[config.mk]
export PLATFORM = ihp-sg13g2
export DESIGN_NAME = bmp_slave_streamer
export DESIGN_NICKNAME = d
export VERILOG_FILES = /design/src/rtl/bmp_stream_pkg.sv /design/src/rtl/bmp_sync_fifo.sv /design/src/rtl/bmp_slave_streamer.sv
export SDC_FILE = /design/constraint.sdc
export NUM_CORES = 1
export LEC_CHECK = 0
export BUFFER_PORTS_ARGS = -buffer_cell sg13g2_buf_2
export CORE_MARGIN = 17
export CORE_UTILIZATION = 25
export CTS_CLUSTER_DIAMETER = 100
export DETAILED_ROUTE_END_ITERATION = 16
export GPL_TIMING_DRIVEN = 0
export SYNTH_ARGS = -nofsm -noshare
export SYNTH_HDL_FRONTEND = slang
export SYNTH_HIERARCHICAL = 1
export SYNTH_SLANG_ARGS = --single-unit
[constraint.sdc]
create_clock -name clk -period 3.4 [get_ports clk]
set_input_delay 0.34 -clock clk [delete_from_list [all_inputs] [get_ports clk]]
set_output_delay 0.34 -clock clk [all_outputs]
set_load 0.01 [all_outputs]
[src/rtl/bmp_stream_pkg.sv]
// Shared types and defaults for the slave-port frame streamer.
//  - stream_state_e : frame sequencing states
//  - MODE_*         : processing-mode encodings carried on slv_mode. The
//                     streamer does not interpret them.
//  - DEF_*          : default widths/depth used by the streamer
package bmp_stream_pkg;

  typedef enum logic [1:0] {
    IDLE   = 2'd0,
    STREAM = 2'd1,
    DRAIN  = 2'd2,
    DONE   = 2'd3
  } stream_state_e;

  localparam logic [1:0] MODE_0 = 2'd0;
  localparam logic [1:0] MODE_1 = 2'd1;
  localparam logic [1:0] MODE_2 = 2'd2;
  localparam logic [1:0] MODE_3 = 2'd3;

  localparam int DEF_DATA_WIDTH  = 32;
  localparam int DEF_COLOR_WIDTH = 8;
  localparam int DEF_ADDR_WIDTH  = 16;
  localparam int DEF_CNT_WIDTH   = 16;
  localparam int DEF_FIFO_DEPTH  = 4;

endpackage

[src/rtl/bmp_sync_fifo.sv]
// Small synchronous FIFO that buffers prefetched pixel words.
// Ports:
//  clk, rst_n  clock, asynchronous active-low reset
//  push        write push_data (ignored when full unless popping in the same cycle)
//  push_data   word to store
//  pop         remove the head word (ignored when empty)
//  pop_data    head word. It reads 0 while the FIFO is empty.
//  full/empty  occupancy flags
//  count       number of stored words, 0..DEPTH
// A push and a pop in the same cycle leave the occupancy unchanged. This also
// holds when the FIFO is full, because the pop frees the slot that is written.
module bmp_sync_fifo #(
  parameter int DATA_WIDTH = 32,
  parameter int DEPTH      = 4
) (
  input  logic                      clk,
  input  logic                      rst_n,
  input  logic                      push,
  input  logic [DATA_WIDTH-1:0]     push_data,
  input  logic                      pop,
  output logic [DATA_WIDTH-1:0]     pop_data,
  output logic                      full,
  output logic                      empty,
  output logic [$clog2(DEPTH):0]    count
);

  localparam int PTR_W = $clog2(DEPTH);

  logic [DATA_WIDTH-1:0] mem [DEPTH];
  logic [PTR_W-1:0]      wr_ptr;
  logic [PTR_W-1:0]      rd_ptr;
  logic [PTR_W:0]        cnt;
  logic                  do_push;
  logic                  do_pop;

  assign empty   = (cnt == '0);
  assign full    = (cnt == (PTR_W+1)'(DEPTH));
  assign do_pop  = pop & ~empty;
  assign do_push = push & (~full | do_pop);
  assign count   = cnt;
  assign pop_data = empty ? '0 : mem[rd_ptr];

  // Storage needs no reset. Nothing is read while the FIFO is empty.
  always_ff @(posedge clk) begin
    if (do_push) mem[wr_ptr] <= push_data;
  end

  always_ff @(posedge clk or negedge rst_n) begin
    if (!rst_n) begin
      wr_ptr <= '0;
      rd_ptr <= '0;
      cnt    <= '0;
    end else begin
      if (do_push) wr_ptr <= wr_ptr + PTR_W'(1);
      if (do_pop)  rd_ptr <= rd_ptr + PTR_W'(1);
      case ({do_push, do_pop})
        2'b10:   cnt <= cnt + (PTR_W+1)'(1);
        2'b01:   cnt <= cnt - (PTR_W+1)'(1);
        default: cnt <= cnt;
      endcase
    end
  end

endmodule

[src/rtl/bmp_slave_streamer.sv]
// Frame transmitter for one accelerator slave port. On an accepted start it
// latches the frame configuration. It then reads cfg_num_words words from
// base address upward out of a memory with 1-cycle read latency, and streams
// the words in order on the slv_* interface.
// Ports:
//  clk, rst_n          clock, asynchronous active-low reset
//  start, cfg_*        frame request and configuration, sampled only in IDLE
//  mem_rd_en/mem_addr  read strobe and word address (base + issued, wrapping)
//  mem_rd_data         read data, valid the cycle after mem_rd_en
//  slv_mode/proc_val   latched frame configuration, stable for the frame
//  slv_data/valid/rdy  word stream toward the accelerator
//  busy                high whenever the sequencer is not idle
//  done                one-cycle pulse when the last word has been taken
// Handshake: slv_data_valid is high exactly while a buffered word exists.
// A word is transferred on a rising edge where slv_data_valid and slv_rdy
// are both high. While slv_data_valid is high and slv_rdy is low, slv_data
// does not change.
module bmp_slave_streamer
  import bmp_stream_pkg::*;
#(
  parameter int DATA_WIDTH  = DEF_DATA_WIDTH,
  parameter int COLOR_WIDTH = DEF_COLOR_WIDTH,
  parameter int ADDR_WIDTH  = DEF_ADDR_WIDTH,
  parameter int CNT_WIDTH   = DEF_CNT_WIDTH,
  parameter int FIFO_DEPTH  = DEF_FIFO_DEPTH
) (
  input  logic                   clk,
  input  logic                   rst_n,
  input  logic                   start,
  input  logic [1:0]             cfg_mode,
  input  logic [COLOR_WIDTH-1:0] cfg_proc_val,
  input  logic [ADDR_WIDTH-1:0]  cfg_base_addr,
  input  logic [CNT_WIDTH-1:0]   cfg_num_words,
  output logic                   mem_rd_en,
  output logic [ADDR_WIDTH-1:0]  mem_addr,
  input  logic [DATA_WIDTH-1:0]  mem_rd_data,
  output logic [1:0]             slv_mode,
  output logic [COLOR_WIDTH-1:0] slv_proc_val,
  output logic [DATA_WIDTH-1:0]  slv_data,
  output logic                   slv_data_valid,
  input  logic                   slv_rdy,
  output logic                   busy,
  output logic                   done
);

  localparam int FC_W = $clog2(FIFO_DEPTH) + 1;

  stream_state_e          state;
  stream_state_e          state_nxt;
  logic [1:0]             mode_q;
  logic [COLOR_WIDTH-1:0] proc_val_q;
  logic [ADDR_WIDTH-1:0]  base_q;
  logic [CNT_WIDTH-1:0]   num_q;
  logic [CNT_WIDTH-1:0]   issued;
  logic [CNT_WIDTH-1:0]   sent;
  logic [CNT_WIDTH-1:0]   issued_inc;
  logic [CNT_WIDTH-1:0]   sent_inc;
  logic                   inflight;
  logic                   start_ok;
  logic                   fifo_pop;
  logic                   fifo_full;
  logic                   fifo_empty;
  logic [FC_W-1:0]        fifo_cnt;
  logic [FC_W:0]          credit_used;
  logic [FC_W:0]          credit_lim;
  logic                   unused_full;

  assign start_ok = (state == IDLE) & start;
  assign fifo_pop = ~fifo_empty & slv_rdy;

  // A read is issued only when it has a FIFO slot. Words already buffered or
  // still in flight occupy slots, and a word leaving this cycle frees one.
  // The FIFO therefore cannot overflow, so its full flag is not needed here.
  assign credit_used = {1'b0, fifo_cnt} + {{FC_W{1'b0}}, inflight};
  assign credit_lim  = (FC_W+1)'(FIFO_DEPTH) + {{FC_W{1'b0}}, fifo_pop};
  assign mem_rd_en   = (state == STREAM) & (issued != num_q) &
                       (credit_used < credit_lim);
  assign mem_addr    = base_q + ADDR_WIDTH'(issued);

  assign issued_inc = issued + {{(CNT_WIDTH-1){1'b0}}, mem_rd_en};
  assign sent_inc   = sent + {{(CNT_WIDTH-1){1'b0}}, fifo_pop};

  assign slv_mode       = mode_q;
  assign slv_proc_val   = proc_val_q;
  assign slv_data_valid = ~fifo_empty;
  assign busy           = (state != IDLE);
  assign done           = (state == DONE);
  assign unused_full    = fifo_full;

  // The next state looks at the post-increment counters. This lets DONE
  // follow the cycle of the last transfer directly.
  always_comb begin
    state_nxt = state;
    case (state)
      IDLE:    if (start) state_nxt = (cfg_num_words == '0) ? DONE : STREAM;
      STREAM:  if (issued_inc == num_q) state_nxt = DRAIN;
      DRAIN:   if (sent_inc == num_q) state_nxt = DONE;
      DONE:    state_nxt = IDLE;
      default: state_nxt = IDLE;
    endcase
  end

  always_ff @(posedge clk or negedge rst_n) begin
    if (!rst_n) begin
      state      <= IDLE;
      mode_q     <= '0;
      proc_val_q <= '0;
      base_q     <= '0;
      num_q      <= '0;
      issued     <= '0;
      sent       <= '0;
      inflight   <= 1'b0;
    end else begin
      state    <= state_nxt;
      inflight <= mem_rd_en;
      if (start_ok) begin
        mode_q     <= cfg_mode;
        proc_val_q <= cfg_proc_val;
        base_q     <= cfg_base_addr;
        num_q      <= cfg_num_words;
        issued     <= '0;
        sent       <= '0;
      end else begin
        issued <= issued_inc;
        sent   <= sent_inc;
      end
    end
  end

  // Read data is pushed on the edge that ends the cycle after its strobe.
  bmp_sync_fifo #(
    .DATA_WIDTH (DATA_WIDTH),
    .DEPTH      (FIFO_DEPTH)
  ) u_fifo (
    .clk       (clk),
    .rst_n     (rst_n),
    .push      (inflight),
    .push_data (mem_rd_data),
    .pop       (fifo_pop),
    .pop_data  (slv_data),
    .full      (fifo_full),
    .empty     (fifo_empty),
    .count     (fifo_cnt)
  );

endmodule
==> results of run 1 <==
## layer usage
layer,share of wire,global-route usage
Metal2,0.54,0.137
Metal3,0.44,0.0898
Metal4,0.017,0
Metal5,0.0025,0
## metrics by stage
step | util | setup WS, ps | total power, W
after floorplan | - | 1040 | 0.00862
after global placement | 0.282 | 296 | 0.00992
after detailed placement | 0.287 | 80.6 | 0.0102
after CTS | 0.313 | 44.4 | 0.0131
after global routing | 0.314 | 8.32 | 0.0136
final | 0.314 | 355 | 0.0130
## registers in the layout, indices dropped and copies added, names as in the netlist
name	cells
u_fifo/count	3
slv_proc_val	8
num_q	16
sent	16
base_q	16
issued	16
state	2
inflight	1
u_fifo/mem	128
u_fifo/wr_ptr	2
slv_mode	2
u_fifo/rd_ptr	2
## worst reg2reg max path: stages, from the launching register on
cell      delay, ps
dfrbpq_1        230
buf_16          100
nor3_1           40
buf_1           150
buf_2           200
nor2b_2         160
a21oi_1         100
o21ai_1         180
and3_1          180
buf_8            90
buf_1           210
and4_1          220
buf_8           100
and4_1          180
buf_8            90
and4_2          200
o21ai_1          60
or4_1           230
or3_1           150
nand3_1          50
## cell type report
type                       instances  area [sq um]
fill                            5227         56100
clock buffer                      46          2090
multi-input combinational        650          8950
sequential                       212         10400
inverter                          35           191
clock inverter                     4          29.0
tie                              128           929
buffer                            82          1360
timing repair buffer             204          1740
## final timing paths
path / startpoint / end / slack (ps)
max: u_fifo/count[0]$_DFFE_PN0P_ / state[1]$_DFFE_PN0P_ / 350
max in group asynchronous: rst_n / base_q[13]$_DFFE_PN0P_ / 2280
min in group asynchronous: rst_n / slv_proc_val[4]$_DFFE_PN0P_ / 490
max reg2reg: u_fifo/count[0]$_DFFE_PN0P_ / state[1]$_DFFE_PN0P_ / 350
min reg2reg: u_fifo/wr_ptr[0]$_DFFE_PN0P_ / u_fifo/wr_ptr[0]$_DFFE_PN0P_ / 300
min: cfg_base_addr[7] / base_q[7]$_DFFE_PN0P_ / 240
## layout by cell type (no fill, tap or decap), types with 2 or more instances in the layout
| master | count |
|---|---|
| a22oi_1 | 9 |
| xor2_1 | 41 |
| nor2_1 | 64 |
| a21oi_1 | 32 |
| a221oi_1 | 5 |
| nand2b_1 | 5 |
| and4_2 | 2 |
| nor2_2 | 2 |
| buf_4 | 10 |
| and3_1 | 3 |
| dfrbpq_1 | 212 |
| inv_1 | 37 |
| nand2_1 | 45 |
| nor3_1 | 18 |
| nor4_1 | 9 |
| buf_2 | 154 |
| nor2b_2 | 3 |
| nand3b_1 | 7 |
| buf_8 | 13 |
| buf_16 | 58 |
| xnor2_1 | 56 |
| mux2_1 | 165 |
| nand3_1 | 19 |
| or2_1 | 4 |
| and4_1 | 7 |
| tiehi | 128 |
| and2_1 | 9 |
| or4_1 | 3 |
| buf_1 | 97 |
| o21ai_1 | 40 |
| nor2b_1 | 38 |
| a21o_1 | 9 |
| nand4_1 | 14 |
| mux2_2 | 2 |
| mux4_1 | 32 |
## repair_timing
| action | CTS | global route |
|---|---|---|
| resized for setup | 0 | 5 |
| setup buffers | 0 | 6 |
| setup endpoints to repair | 0 | 4 |
## where the power goes
part	internal (W)	switching, W
sequential	0.00495	0.000427
clock	0.00197	0.000880
combinational	0.00268	0.00204
==> flow_metrics.tcl, run 1 <==
set metrics [dict create \
    ir_drop_uv 6490 \
    die_area_sq_mm 0.104 \
    power_per_cell_area_mw_per_mm2 505 \
    drt_wl_total_um 44700 \
    rsz0062_at_grt "no" \
    vias 8059 \
    wl_metal4_um 739 \
    cp.depth 19 \
    io_pins 140 \
    coreArea_sq_mm 0.0818 \
    cts.clk_slew.worst_paths_ps 30 \
    fmax_ghz 0.328 \
    fanout_violations 0 \
    syn_area_sq_mm 0.0209 \
    antenna_found_initial 0 \
    rows 75 \
    drc 0 \
    fin_nets 1431 \
    dr.pass1.iters 4 \
    final_cell_area_sq_mm 0.0257 \
    grt_max_degree 9 \
    cts_buffers 40 \
    synth_cells 980 \
    cts_max_level 3 \
    layout-drive-gt1-share 0.185 \
    worstPathCellList "buf_16, nor3_1, buf_1, buf_2, nor2b_2, a21oi_1, o21ai_1, and3_1, buf_8, buf_1, and4_1, buf_8, and4_1, buf_8, and4_2, o21ai_1, or4_1, or3_1, nand3_1" \
    gp_congestion 0.505 \
    wl_per_cell_um 32.8 \
    cp_max_fo 8 \
    wl_metal3_um 19700 \
    hpwl_um 35100 \
    io_buffers 139 \
    area_delta_synth_final_pct 22.9 \
    cts_tree "built" \
    overflow 0 \
    finalHoldViolCount 0 \
    min_path_cells 3 \
    tns_ps 0 \
    final_cells 1361 \
    placed_area_sq_mm 0.0235 \
    grt_pass1_wl_um 65900 \
    synth.avg_cell_area_sq_um 21.3 \
    fin_crit_sh 0.896 \
    p_leak_nw 3700 \
    die_h_um 323 \
    crit_path_frequent_cell "buf_8" \
    dieWidth_um 323 \
    status "finished, final reports clean" \
    cp_slowest_cell "dfrbpq_1" \
    critPathMaxStageDelay_ps 230 \
    holdCritPathClass "primary input to flip-flop" \
    fin_hold_ws_ps 238 \
    crit_path_end_kind "flip-flop" \
    antenna_left 0 \
    fin_skew_ps 10.9 \
    clock_path_buffers 3 \
    cts.sinks 212 \
    worst_setup_path_start_kind "flip-flop" \
    worst_pin_slew_ps 465 \
    yosys_warnings 4 \
    diodes 0 \
    path_class "flip-flop to flip-flop" \
    crit_buf_inv 7 \
    period_minus_slack_ps 3050 \
    grt_pass1_vias 8638 \
    wl_metal2_um 24100 \
    insertion_delay_ps 270 \
    grt_use_total 0.0557 \
    vias_per_cell 5.92 \
    drv_cap 0 \
    final-max-slew-violation-count 0 \
    crit_family "simple AND/OR/NAND/NOR gates" \
    setup_viol 0 \
    relSlewSlack 0.815 \
    reg2regPathDepth 19 \
    postCtsHoldBufs 0 \
    placed_cells_incl_taps 1306 \
    tapCellCount 0 \
    drt_iter0_drc 322 \
    arrival_ps 3190 \
    root_buffer "buf_16" \
    start_util 0.255 \
    crit_required_ps 3540 \
]
No activity file was read; power rests on OpenSTA's default activity.
==> run 2, diff against run 1 <==
--- a/config.mk
+++ b/config.mk
@@ -11,6 +11,7 @@
 export CTS_CLUSTER_DIAMETER = 100
 export DETAILED_ROUTE_END_ITERATION = 16
 export GPL_TIMING_DRIVEN = 0
+export SETUP_SLACK_MARGIN = 0.5
 export SYNTH_ARGS = -nofsm -noshare
 export SYNTH_HDL_FRONTEND = slang
 export SYNTH_HIERARCHICAL = 1
==> run 2 against run 1 <==
  * Routed wire length up 3.6%
  * Sequential power hardly changed
  * Cell count is 4.9% higher
  * Final area up 2.5%
  * Die area stayed put
  * Via count up 4.4%
  * Highest routed layer unchanged
  * Total power grew 2.8%
  * Sequential cell count did not move
==> flow_metrics.tcl, run 2 (synthesis results as in run 1) <==
set metrics [dict create \
    status "finished, final reports clean" \
    tapCellCount 0 \
    mostFrequentLayoutCells "210 x dfrbpq_1, 166 x buf_2, 165 x mux2_1" \
    crit_required_ps 3060 \
    worst_pin_slew_ps 469 \
    power_per_cell_area_mw_per_mm2 506 \
    fin_skew_ps 11.0 \
    cts_tree "built" \
    multi_input_area_sq_mm 0.00899 \
    grt_use_total 0.0572 \
    cts.clk_slew.worst_paths_ps 30 \
    dieWidth_um 323 \
    layout-drive-gt1-share 0.195 \
    antenna_found_initial 0 \
    hpwl_um 35100 \
    placed_area_sq_mm 0.0235 \
    fanout_violations 0 \
    drt_iter0_drc 361 \
    drv_cap 0 \
    worst_setup_path_start_kind "flip-flop" \
    final_cell_area_sq_mm 0.0263 \
    coreArea_sq_mm 0.0818 \
    cp_max_fo 2 \
    die_h_um 323 \
    largest_reg_flops 128 \
    critPathMaxStageDelay_ps 180 \
    io_buffers 139 \
    holdCritPathClass "primary input to flip-flop" \
    top_register "u_fifo/mem" \
    cts_max_level 3 \
    root_buffer "buf_16" \
    antenna_left 0 \
    fmax_ghz 0.306 \
    setup_viol 0 \
    dr.pass1.iters 4 \
    path_class "flip-flop to output port" \
    vias 8411 \
    p_leak_nw 3660 \
    period_minus_slack_ps 3270 \
    finalHoldViolCount 0 \
    cts.sinks 212 \
    crit_path_end_kind "output port" \
    fin_crit_sh 0.961 \
    overflow 0 \
    layout_commonest_cell "dfrbpq_1" \
    grt_max_degree 9 \
    fillerInstances 5203 \
    ff_latch_area_sq_mm 0.0104 \
    io_pins 140 \
    fin_total_pwr_w 0.0133 \
    cts_buffers 40 \
    gp_congestion 0.505 \
    arrival_ps 2930 \
    clock_path_buffers 3 \
    start_util 0.255 \
    crit_path_frequent_cell "buf_1" \
    wl_per_cell_um 32.4 \
    cp_slowest_cell "dfrbpq_1" \
    vias_per_cell 5.89 \
    area_delta_synth_final_pct 26.0 \
    diodes 0 \
    insertion_delay_ps 270 \
    drc 0 \
    ir_drop_uv 6490 \
    die_area_sq_mm 0.104 \
    final-max-slew-violation-count 0 \
    grt_pass1_vias 8908 \
    fin_nets 1498 \
    rsz0062_at_grt "yes" \
    relSlewSlack 0.813 \
    grt_pass1_wl_um 67700 \
    drt_wl_total_um 46300 \
    rows 75 \
]
==> run 2: changes by cell type in the layout (fill, tap and decap cells not counted), moves of 3 or more <==
cell	before	now
buf_1	97	148
nor2_2	2	5
buf_8	13	16
nor2_1	64	61
a21oi_1	32	29
buf_2	154	166
a21oi_2	1	4
==> run 2: report_power, final <==
part | internal, W | switching [W] | total [W]
clock | 0.00197 | 0.000883 | 0.00286
sequential | 0.00495 | 0.000431 | 0.00538
combinational | 0.00290 | 0.00218 | 0.00508
==> run 2: final cells by class <==
class                      instances  share of cell area
multi-input combinational        650               0.342
tie                              128              0.0353
buffer                            82              0.0521
timing repair buffer             271              0.0883
clock buffer                      46              0.0793
inverter                          35             0.00724
sequential                       212               0.395
clock inverter                     4             0.00110
==> run 2: worst max-delay path, delay by kind of cell, from the launching register on <==
| family | cells | cell delay (ps) |
|---|---|---|
| buffers and inverters | 30 | 2160 |
| flip-flops | 1 | 180 |
| AO/OA/AOI/OAI | 2 | 170 |
| XOR/XNOR | 1 | 100 |
| AND/OR/NAND/NOR | 1 | 30 |
==> run 2: metrics by stage <==
stage	TNS [ps]	worst slack, ps	std cells	utilization	hold WS [ps]
final	0	132	1428	0.322	238
after global placement	0	296	1246	0.282	292
after CTS	0	413	1423	0.320	205
after floorplan	0	1040	1107	-	271
after global routing	-54.8	-34.2	1428	0.322	200
after detailed placement	0	80.6	1306	0.287	287
==> run 2: path summary, 6_finish.rpt <==
kind,from,to,slack (ps),cells after the start
worst min register to register,u_fifo/wr_ptr[0]$_DFFE_PN0P_,u_fifo/wr_ptr[0]$_DFFE_PN0P_,300,1
min in group asynchronous,rst_n,slv_proc_val[4]$_DFFE_PN0P_,490,2
worst max register to register,u_fifo/count[1]$_DFFE_PN0P_,state[1]$_DFFE_PN0P_,710,21
worst min-delay path,cfg_base_addr[7],base_q[7]$_DFFE_PN0P_,240,3
worst max-delay path,issued[0]$_DFF_PN0_,mem_addr[3],130,34
max in group asynchronous,rst_n,base_q[13]$_DFFE_PN0P_,2270,4
==> run 2: layer usage <==
metal | GRT usage | up-vias | wire length [um]
Metal5 | 0 | - | 1
Metal4 | 0.00199 | 2 | 1440
Metal3 | 0.0906 | 146 | 20100
Metal2 | 0.141 | 3889 | 24700
Metal1 | - | 4374 | -
==> run 2: repair_timing <==
item,in CTS,in global routing
pin swaps,21,17
endpoints found under the hold margin,0,0
setup endpoints to repair,10,10
gates resized for setup,18,22
hold buffers,0,0
setup buffers,67,5
==> run 3, diff against run 2 <==
--- a/config.mk
+++ b/config.mk
@@ -5,12 +5,16 @@
 export SDC_FILE = /design/constraint.sdc
 export NUM_CORES = 1
 export LEC_CHECK = 0
-export BUFFER_PORTS_ARGS = -buffer_cell sg13g2_buf_2
+export CAP_MARGIN = 5
+export CELL_PAD_IN_SITES_DETAIL_PLACEMENT = 1
+export CELL_PAD_IN_SITES_GLOBAL_PLACEMENT = 1
 export CORE_MARGIN = 17
 export CORE_UTILIZATION = 25
 export CTS_CLUSTER_DIAMETER = 100
 export DETAILED_ROUTE_END_ITERATION = 16
+export DONT_BUFFER_PORTS = 1
 export GPL_TIMING_DRIVEN = 0
+export PLACE_DENSITY_LB_ADDON = 0.1
 export SETUP_SLACK_MARGIN = 0.5
 export SYNTH_ARGS = -nofsm -noshare
 export SYNTH_HDL_FRONTEND = slang
==> run 3 against run 2 <==
  * Maximum frequency increased by 22%
  * Routed wire length fell by 0.27%
  * Sequential cell count is the same
  * Via count decreased by 13%
  * Clock skew fell by 5.9 ps
  * Clock power down 3%
==> flow_metrics.tcl, run 3 (synthesis results as in run 1) <==
set metrics [dict create \
    cp_slowest_cell "or4_1" \
    grt_pass1_wl_um 66300 \
    layout_commonest_cell "dfrbpq_1" \
    drt_wl_total_um 46100 \
    wl_per_cell_um 38.0 \
    p_leak_nw 3680 \
    start_util 0.255 \
    fin_util 0.297 \
    final-max-slew-violation-count 0 \
    relSlewSlack 0.807 \
    worstPathCellList "buf_4, buf_4, a22oi_1, nor2_2, a221oi_1, buf_2, a221oi_1, or4_1, a221oi_1, o21ai_1, nand4_1, buf_2, nand3_1, a21oi_1, xnor2_1" \
    status "finished, final reports clean" \
    period_minus_slack_ps 2680 \
    cts.sinks 212 \
    power_per_cell_area_mw_per_mm2 511 \
    fin_skew_ps 5.11 \
    fin_nets 1283 \
    cp-startpoint "issued[0]$_DFF_PN0_" \
    root_buffer "buf_16" \
    drt_iter0_drc 239 \
    drv_cap 0 \
    fin_hold_ws_ps 174 \
    finalHoldViolCount 0 \
    largest_reg_flops 128 \
    fin_total_pwr_w 0.0124 \
    arrival_ps 2340 \
    crit_buf_inv 4 \
    cts.clk_slew.worst_paths_ps 30 \
    hpwl_um 35000 \
    tns_ps 0 \
    r2r-end "state[1]$_DFFE_PN0P_" \
    antenna_left 0 \
    mostFrequentLayoutCells "210 x dfrbpq_1, 165 x mux2_1, 128 x tiehi" \
    die_area_sq_mm 0.104 \
    io_pins 140 \
    worst_pin_slew_ps 483 \
    postCtsHoldBufs 0 \
    top_register "u_fifo/mem" \
    cp.depth 15 \
    overflow 0 \
    worst_setup_path_start_kind "flip-flop" \
    cp_max_fo 8 \
    tapCellCount 0 \
    ir_drop_uv 3430 \
    area_delta_synth_final_pct 16.4 \
    antenna_found_initial 0 \
    die_h_um 323 \
    critPathCapture "mem_addr[14]" \
    grt_max_degree 85 \
    io_buffers 0 \
    crit_family "compound AO/OA/AOI/OAI gates" \
    grt_pass1_vias 8026 \
    grt_use_total 0.0578 \
    fanout_violations 0 \
    critPathMaxStageDelay_ps 250 \
    fin_crit_sh 0.789 \
    holdCritPathClass "primary input to flip-flop" \
    clock_path_buffers 3 \
    cts_tree "built" \
    dr.pass1.iters 4 \
    insertion_delay_ps 260 \
    diodes 0 \
    crit_path_frequent_cell "a221oi_1" \
    crit_required_ps 3060 \
    dieWidth_um 323 \
    fmax_ghz 0.373 \
    reg2reg_setup_slack_ps 730 \
    crit_path_end_kind "output port" \
    vias 7315 \
    coreArea_sq_mm 0.0818 \
    drc 0 \
    rsz0062_at_grt "yes" \
    cts_buffers 39 \
    reg2regPathDepth 21 \
    cts_max_level 3 \
    rows 75 \
    layout-drive-gt1-share 0.0996 \
    path_class "flip-flop to output port" \
    setup_viol 0 \
    vias_per_cell 6.02 \
    gp_congestion 0.474 \
    r2r-start "u_fifo/count[0]$_DFFE_PN0P_" \
]
run 3: layout make-up:
class	count	area, sq um
clock inverters	7	50.8
repair buffers	57	448
tie cells	128	929
flip-flops and latches	212	10400
clock buffers	44	1970
inverters	35	191
plain buffers	82	1360
fillers	5610	57500
multi-input cells	650	8950
run 3: power by group:
group,switching [W],internal [W]
logic,0.00188,0.00237
registers,0.000432,0.00495
clock network,0.000895,0.00187
total,0.00320,0.00920
run 3: worst min-delay path by stage:
| stage | slack, ps | cells past startpoint | from | to |
|---|---|---|---|---|
| detailed placement | 290 | 1 | u_fifo/wr_ptr[0]$_DFFE_PN0P_ | u_fifo/wr_ptr[0]$_DFFE_PN0P_ |
| CTS | 120 | 2 | cfg_base_addr[12] | base_q[12]$_DFFE_PN0P_ |
| global route | 120 | 2 | cfg_base_addr[12] | base_q[12]$_DFFE_PN0P_ |
| global placement | 290 | 1 | u_fifo/wr_ptr[0]$_DFFE_PN0P_ | u_fifo/wr_ptr[0]$_DFFE_PN0P_ |
| finish | 170 | 2 | cfg_num_words[8] | num_q[8]$_DFFE_PN0P_ |
| floorplan | 270 | 1 | u_fifo/wr_ptr[0]$_DFFE_PN0P_ | u_fifo/wr_ptr[0]$_DFFE_PN0P_ |
run 3: layer usage:
metal / vias up / wire [um] / track usage
Metal5: - / 0 / 0
Metal2: 3346 / 25500 / 0.144
Metal1: 3945 / - / -
Metal4: 0 / 178 / 0
Metal3: 24 / 20500 / 0.0920
run 3: timing repair:
action / 4_1_cts / 5_1_grt
gates resized for setup: 8 / 7
endpoints found under the setup margin: 5 / 4
pin swaps: 4 / 20
setup buffers: 1 / 11
run 3: per-stage QoR:
| step | worst slack (ps) | std cells | instance area, sq um |
|---|---|---|---|
| after global placement | 358 | 1107 | 21800 |
| after floorplan | 1040 | 1107 | 21800 |
| final | 716 | 1215 | 24300 |
| after detailed placement | 101 | 1152 | 22100 |
| after CTS | 486 | 1204 | 24200 |
| after global routing | 467 | 1215 | 24300 |
